<file path="src/rtl/muldiv_unit_if.sv">
// muldiv_unit_if: operand, control and result bundle between the pipeline and
// the iterative multiply/divide unit.
interface muldiv_unit_if;
    logic        start;
    logic [1:0]  op;
    logic [31:0] busA;
    logic [31:0] busB;
    logic        hi_we;
    logic        lo_we;
    logic [31:0] wdata;
    logic [31:0] hi;
    logic [31:0] lo;
    logic        busy;
    logic        done;

    // Pipeline side: launches operations, performs MTHI/MTLO, reads HI/LO.
    modport master (
        output start, op, busA, busB, hi_we, lo_we, wdata,
        input  hi, lo, busy, done
    );

    // Unit side.
    modport slave (
        input  start, op, busA, busB, hi_we, lo_we, wdata,
        output hi, lo, busy, done
    );
endinterface

</file>
<file path="src/rtl/muldiv_unit.sv">
// muldiv_unit: 32-iteration shift-add multiplier / restoring divider owning the
// architectural HI/LO registers. All state moves on the falling clock edge so
// results land on the same edge as register-file writes.
// Optional feature: define MULDIV_DIV_EN to build DIV/DIVU; without it only
// MULT/MULTU are accepted and no divider logic exists.
module muldiv_unit (
    input  logic         clk,
    input  logic         clrn,
    muldiv_unit_if.slave mdu
);
    localparam int unsigned W     = 32;
    localparam int unsigned CNT_W = 5;
    localparam int unsigned LAST  = 31;

    typedef enum logic [1:0] {
        IDLE = 2'd0,
        RUN  = 2'd1,
        FIX  = 2'd2
    } state_t;

    state_t           state, stateNext;
    logic [CNT_W-1:0] cnt, cntNext;
    logic [W-1:0]     magB, magBNext;
    logic             negRes, negResNext;
    logic [2*W-1:0]   acc, accNext;
    logic [W-1:0]     hiR, hiNext;
    logic [W-1:0]     loR, loNext;
    logic             busyR, busyNext;
    logic             doneR, doneNext;

    logic             opSigned;
    logic             aNeg;
    logic             bNeg;
    logic [W-1:0]     magAIn;
    logic [W-1:0]     magBIn;
    logic             opValid;
    logic             acceptStart;

    logic [W:0]       mulSum;
    logic [2*W-1:0]   mulStep;
    logic [2*W-1:0]   prodFix;

`ifdef MULDIV_DIV_EN
    logic             isDiv, isDivNext;
    logic             negRem, negRemNext;
    logic [W-1:0]     rawA, rawANext;
    logic [W:0]       divUpper;
    logic             divGeq;
    logic [W-1:0]     divDiff;
    logic [2*W-1:0]   divStep;
    logic [W-1:0]     quotFix;
    logic [W-1:0]     remFix;
`endif

    // Decode launch request and form operand magnitudes and sign flags.
    always_comb begin
        opSigned = ~mdu.op[0];
        aNeg     = opSigned & mdu.busA[W-1];
        bNeg     = opSigned & mdu.busB[W-1];
        magAIn   = aNeg ? -mdu.busA : mdu.busA;
        magBIn   = bNeg ? -mdu.busB : mdu.busB;
`ifdef MULDIV_DIV_EN
        opValid  = mdu.start;
`else
        opValid  = mdu.start & ~mdu.op[1];
`endif
        acceptStart = (state == IDLE) & opValid;
    end

    // One shift-add step: multiplier sits in acc[31:0], partial product above it.
    always_comb begin
        mulSum  = acc[0] ? ({1'b0, acc[2*W-1:W]} + {1'b0, magB})
                         : {1'b0, acc[2*W-1:W]};
        mulStep = {mulSum, acc[W-1:1]};
        prodFix = negRes ? -acc : acc;
    end

`ifdef MULDIV_DIV_EN
    // One restoring divide step: remainder in acc[63:32], quotient shifts into acc[31:0].
    always_comb begin
        divUpper = acc[2*W-1:W-1];
        divGeq   = divUpper >= {1'b0, magB};
        divDiff  = divUpper[W-1:0] - magB;
        divStep  = divGeq ? {divDiff, acc[W-2:0], 1'b1}
                          : {divUpper[W-1:0], acc[W-2:0], 1'b0};
        quotFix  = negRes ? -acc[W-1:0] : acc[W-1:0];
        remFix   = negRem ? -acc[2*W-1:W] : acc[2*W-1:W];
    end
`endif

    // Next-state and next-register logic for the IDLE/RUN/FIX sequence.
    always_comb begin
        stateNext  = state;
        cntNext    = cnt;
        magBNext   = magB;
        negResNext = negRes;
        accNext    = acc;
        hiNext     = hiR;
        loNext     = loR;
        busyNext   = busyR;
        doneNext   = 1'b0;
`ifdef MULDIV_DIV_EN
        isDivNext  = isDiv;
        negRemNext = negRem;
        rawANext   = rawA;
`endif
        case (state)
            IDLE: begin
                if (acceptStart) begin
                    stateNext  = RUN;
                    cntNext    = '0;
                    magBNext   = magBIn;
                    negResNext = aNeg ^ bNeg;
                    accNext    = {W'(0), magAIn};
                    busyNext   = 1'b1;
`ifdef MULDIV_DIV_EN
                    isDivNext  = mdu.op[1];
                    negRemNext = aNeg;
                    rawANext   = mdu.busA;
`endif
                end else begin
                    // MTHI/MTLO only land when no operation is being launched.
                    if (mdu.hi_we) hiNext = mdu.wdata;
                    if (mdu.lo_we) loNext = mdu.wdata;
                end
            end
            RUN: begin
`ifdef MULDIV_DIV_EN
                accNext = isDiv ? divStep : mulStep;
`else
                accNext = mulStep;
`endif
                if (cnt == CNT_W'(LAST)) begin
                    stateNext = FIX;
                end else begin
                    cntNext = cnt + CNT_W'(1);
                end
            end
            FIX: begin
                stateNext = IDLE;
                busyNext  = 1'b0;
                doneNext  = 1'b1;
`ifdef MULDIV_DIV_EN
                if (isDiv) begin
                    // Divide by zero reports all-ones quotient and the raw dividend.
                    if (magB == '0) begin
                        hiNext = rawA;
                        loNext = '1;
                    end else begin
                        hiNext = remFix;
                        loNext = quotFix;
                    end
                end else begin
                    hiNext = prodFix[2*W-1:W];
                    loNext = prodFix[W-1:0];
                end
`else
                hiNext = prodFix[2*W-1:W];
                loNext = prodFix[W-1:0];
`endif
            end
            default: begin
                stateNext = IDLE;
                busyNext  = 1'b0;
            end
        endcase
    end

    // FSM state register.
    always_ff @(negedge clk or negedge clrn) begin
        if (!clrn) begin
            state <= IDLE;
        end else begin
            state <= stateNext;
        end
    end

    // Datapath, HI/LO and status registers.
    always_ff @(negedge clk or negedge clrn) begin
        if (!clrn) begin
            cnt    <= '0;
            magB   <= '0;
            negRes <= 1'b0;
            acc    <= '0;
            hiR    <= '0;
            loR    <= '0;
            busyR  <= 1'b0;
            doneR  <= 1'b0;
`ifdef MULDIV_DIV_EN
            isDiv  <= 1'b0;
            negRem <= 1'b0;
            rawA   <= '0;
`endif
        end else begin
            cnt    <= cntNext;
            magB   <= magBNext;
            negRes <= negResNext;
            acc    <= accNext;
            hiR    <= hiNext;
            loR    <= loNext;
            busyR  <= busyNext;
            doneR  <= doneNext;
`ifdef MULDIV_DIV_EN
            isDiv  <= isDivNext;
            negRem <= negRemNext;
            rawA   <= rawANext;
`endif
        end
    end

    assign mdu.hi   = hiR;
    assign mdu.lo   = loR;
    assign mdu.busy = busyR;
    assign mdu.done = doneR;

endmodule

</file>
<file path="src/flat_wrapper.sv">
// flat-port wrapper written by rule: the top's interface ports become plain ports
module muldiv_unit_flat 
  (clk, clrn, mdu_start, mdu_op, mdu_busA, mdu_busB, mdu_hi_we, mdu_lo_we, mdu_wdata, mdu_hi, mdu_lo, mdu_busy, mdu_done);
  muldiv_unit_if mdu_i ();
  input  logic clk;
  input  logic clrn;
  input wire logic [$bits(mdu_i.start)-1:0] mdu_start;
  input wire logic [$bits(mdu_i.op)-1:0] mdu_op;
  input wire logic [$bits(mdu_i.busA)-1:0] mdu_busA;
  input wire logic [$bits(mdu_i.busB)-1:0] mdu_busB;
  input wire logic [$bits(mdu_i.hi_we)-1:0] mdu_hi_we;
  input wire logic [$bits(mdu_i.lo_we)-1:0] mdu_lo_we;
  input wire logic [$bits(mdu_i.wdata)-1:0] mdu_wdata;
  output wire logic [$bits(mdu_i.hi)-1:0] mdu_hi;
  output wire logic [$bits(mdu_i.lo)-1:0] mdu_lo;
  output wire logic [$bits(mdu_i.busy)-1:0] mdu_busy;
  output wire logic [$bits(mdu_i.done)-1:0] mdu_done;
  assign mdu_i.start = mdu_start;
  assign mdu_i.op = mdu_op;
  assign mdu_i.busA = mdu_busA;
  assign mdu_i.busB = mdu_busB;
  assign mdu_i.hi_we = mdu_hi_we;
  assign mdu_i.lo_we = mdu_lo_we;
  assign mdu_i.wdata = mdu_wdata;
  assign mdu_hi = mdu_i.hi;
  assign mdu_lo = mdu_i.lo;
  assign mdu_busy = mdu_i.busy;
  assign mdu_done = mdu_i.done;
  muldiv_unit u_core (.clk(clk), .clrn(clrn), .mdu(mdu_i));
endmodule
</file>
<file path="config.mk">
export PLATFORM = ihp-sg13g2
export DESIGN_NAME = muldiv_unit_flat
export DESIGN_NICKNAME = d
export VERILOG_FILES = /design/src/rtl/muldiv_unit_if.sv /design/src/rtl/muldiv_unit.sv /design/src/flat_wrapper.sv
export SDC_FILE = /design/constraint.sdc
export NUM_CORES = 1
export LEC_CHECK = 0
export BUFFER_PORTS_ARGS = -buffer_cell sg13g2_buf_2
export CORE_MARGIN = 20
export CORE_UTILIZATION = 35
export CTS_CLUSTER_SIZE = 7
export DETAILED_ROUTE_END_ITERATION = 10
export PLACE_DENSITY_LB_ADDON = 0.25
export SYNTH_ARGS = -nofsm -noshare
export SYNTH_HDL_FRONTEND = slang
export SYNTH_SLANG_ARGS = --single-unit
</file>
<file path="constraint.sdc">
create_clock -name clk -period 3.9 [get_ports clk]
set_clock_uncertainty 0.05 [all_clocks]
set_input_delay 0.78 -clock clk [delete_from_list [all_inputs] [get_ports clk]]
set_output_delay 0.78 -clock clk [all_outputs]
set_load 0.02 [all_outputs]
</file>
==> metrics.yaml <==
metal4_length_um: 1460
slowest_stage: "or3_1"
cp.arrival_ns: 2.80
yosysWarnings: 1
vias_per_cell: 5.78
min_path_type: "reg2reg"
rsz0062_at_grt: "true"
end_kind: "flop"
drv_fanout: 1
maxCapViolCount: 0
cts_made_buffers: 49
setup_viol: 25
pwr-share-clk_pct: 23.6
core_area_um2: 59900
num-nets-final: 2103
seqCellArea_um2: 8330
netlist_area_um2: 21500
avgSynthCellArea_um2: 14.3
wl_metal3_um: 23000
cts.sinks: 170
whs_ns: 0.235
cp.required_ns: 2.15
synth_cell_types: 35
dpl.hpwl_um: 42400
clk_latency_ns: 0.39
fill_cells: 3820
grt_max_degree: 17
yosysSeqAreaShare_pct: 38.7
slew_violations: 0
synth.net_count: 1606
drt-wirelength-per-cell_um: 26.5
tightest_slew_ns: 0.490
start_kind: "primary input"
p_leak_nw: 2210
powerDensity_nw_per_um2: 353
grt_usage_pct: 8.34
synthFlopType: "dfrbpq_1"
num_vias: 11612
combPwrFrac_pct: 33.2
ys_seq_elements: 170
status: "complete, but fails checks"
max-slew-margin-rel_pct: 80.5
clk_path_buf_depth: 3
numPortBuffers: 168
ctsHoldBuffers: 0
hold_violations: 0
fin_setup_tns_ns: -8.75
die-width_um: 288
crit_top_cell: "nor3_2"
path_clk_slew_ns: 0.02
drt-metal2-wl_um: 28800
fin_cells: 2008
crit_path_max_fanout: 3
syn2layout_area_growth_pct: 23.0
dpl.cell_count: 1768
fin_ws_ns: -0.641
first_pass_iters: 4
crit_chain: "buf_16 -> nor4_2 -> and4_1 -> and4_1 -> nand4_1 -> nor4_2 -> nand3_1 -> or3_1 -> nor3_2 -> nand2b_1 -> nor3_2 -> nand2b_1 -> buf_1 -> nor3_2 -> o21ai_1 -> o21ai_1"
cts_tree: "built"
multi_input_area_um2: 11600
io_pins: 169
p_int_mw: 6.16
die_height_um: 288
postSynthCellCount: 1503
p_total_mw: 9.35
gp_congestion: 0.522
rows: 64
place_area_um2: 23700
start_util_pct: 35.9
drive_gt1_share_pct: 14.9
num_antenna_cells: 0
antenna_found_initial: 0
final_cell_area_um2: 26500
power.net_switching_mw: 3.18
swShare_pct: 34.1
overflow: 0
cts-root-buf: "buf_8"
grt_pass1_wl_um: 80100
dieArea_um2: 82900
postRouteWirelength_um: 53200
drtAntennaViolNets: 0
failed_checks: "max-fanout violations, negative setup slack"
path_class: "in2reg"
taps: 0
grt_pass1_vias: 11816
drc: 0
htreeDepth: 5
drt_iter0_markers: 581
ir_worst_vdd_mv: 8.74
max_stage_delay_ns: 0.22
p_seq_share_pct: 43.2
==> synthesized netlist by cell type, types with 3 or more instances <==
master | n | area, µm²
nand4_1 | 11 | 120
and2_1 | 23 | 209
nor3_1 | 31 | 281
xor2_1 | 89 | 1290
nand3b_1 | 8 | 102
buf_4 | 9 | 131
buf_2 | 6 | 54.4
nand3_1 | 57 | 517
inv_1 | 55 | 299
nor2_1 | 140 | 1020
mux2_1 | 28 | 508
or3_1 | 11 | 140
nand2b_2 | 3 | 43.5
or2_2 | 4 | 43.5
xnor2_1 | 93 | 1350
nand2b_1 | 24 | 218
or4_1 | 8 | 116
nand2_1 | 172 | 1250
buf_8 | 20 | 472
nor4_2 | 3 | 65.3
and3_1 | 6 | 76.2
dfrbpq_1 | 170 | 8330
a21oi_1 | 101 | 916
o21ai_1 | 211 | 1910
a21o_1 | 20 | 254
nor2b_1 | 8 | 72.6
or2_1 | 21 | 191
a22oi_1 | 14 | 152
nor4_1 | 19 | 207
buf_1 | 112 | 813
a221oi_1 | 20 | 290
==> power groups by stage <==
stage          logic [mW]  registers, mW  clock network, mW
6_report             3.10           4.04               2.21
5_1_grt              3.44           4.13               2.37
4_1_cts              3.10           4.05               2.20
3_5_place_dp         3.07           4.06              0.187
3_3_place_gp         3.04           4.05              0.187
2_1_floorplan        2.33           3.89              0.187
==> worst paths after layout <==
| path | startpoint | to | slack (ns) | depth (start not counted) |
|---|---|---|---|---|
| min in group asynchronous | clrn | u_core.acc[20] | 2.69 | 2 |
| setup / recovery | mdu_busA[3] | u_core.acc[31] | -0.64 | 16 |
| hold reg to reg | u_core.mdu.lo[0] | u_core.mdu.lo[0] | 0.24 | 2 |
| setup reg to reg | u_core.acc[32] | u_core.acc[62] | 0.48 | 15 |
| hold / removal | u_core.mdu.lo[0] | u_core.mdu.lo[0] | 0.24 | 2 |
| max in group asynchronous | clrn | u_core.acc[43] | 0.72 | 3 |
==> area by class of cell <==
class,count,share of cell area (%)
multi-input combinational,1130,43.8
sequential,170,31.5
timing repair buffer,424,14.2
inverter,55,1.14
clock inverter,180,3.70
clock buffer,49,5.68
==> worst max-delay path: cells and delay by family <==
kind | cells | cell delay, ns
AO/OA/AOI/OAI | 2 | 0.15
AND/OR/NAND/NOR | 12 | 1.71
buffers and inverters | 2 | 0.16
==> layer usage <==
layer | vias to the layer above | track usage (%) | share of wire (%)
Metal5 | - | 0 | 0
Metal4 | 0 | 0.328 | 2.7
Metal3 | 206 | 13.1 | 43
Metal2 | 5226 | 20.6 | 54
Metal1 | 6180 | - | -
==> placed cells by master (no fill, tap or decap), types with 8 or more instances in the layout <==
master | Yosys | final
o21ai_1 | 211 | 211
dfrbpq_1 | 170 | 170
a21oi_1 | 101 | 98
mux2_1 | 28 | 28
nand3_1 | 57 | 57
and2_1 | 23 | 23
xnor2_1 | 93 | 93
or4_1 | 8 | 8
nand3b_1 | 8 | 8
or2_1 | 21 | 21
buf_8 | 20 | 47
buf_1 | 112 | 216
a22oi_1 | 14 | 14
nor4_1 | 19 | 14
buf_2 | 6 | 185
or3_1 | 11 | 11
nor4_2 | 3 | 8
nor2_1 | 140 | 133
a21o_1 | 20 | 20
nor3_1 | 31 | 25
nand2b_1 | 24 | 24
nor3_2 | 2 | 8
nand2_1 | 172 | 165
inv_1 | 55 | 234
buf_16 | 0 | 18
xor2_1 | 89 | 89
a221oi_1 | 20 | 20
nand4_1 | 11 | 11
==> cells by family (layout without fill, tap and decap cells) <==
kind of cell | after synthesis | in the layout | share of synthesized area [%]
mux | 28 | 28 | 2.36
flops | 170 | 170 | 38.7
buf+inv | 203 | 708 | 8.25
xor+xnor | 182 | 182 | 12.3
compound gates | 366 | 366 | 16.4
simple gates | 554 | 554 | 22.0
==> registers in the layout, summed over array words and instances, names as in the netlist <==
signal           cells
u_core.mdu.busy      1
u_core.negRes        1
u_core.cnt           5
u_core.mdu.lo       32
u_core.acc          64
u_core.mdu.hi       32
u_core.magB         32
u_core.mdu.done      1
u_core.state         2
==> metrics by stage <==
step	util, %	setup slack [ns]
6_report	44.2	-0.641
4_1_cts	44.0	-0.629
2_1_floorplan	-	-0.939
3_3_place_gp	39.6	-0.975
3_5_place_dp	39.6	-1.11
5_1_grt	44.2	-0.776
==> timing repair <==
| action | in CTS | in global routing |
|---|---|---|
| setup buffers | 18 | 7 |
| setup endpoints to repair | 26 | 32 |
| pin swaps | 15 | 15 |
| resized for setup | 16 | 11 |
| hold endpoints to repair | 0 | 0 |
Note: power is estimated with default switching activity, not from simulation.
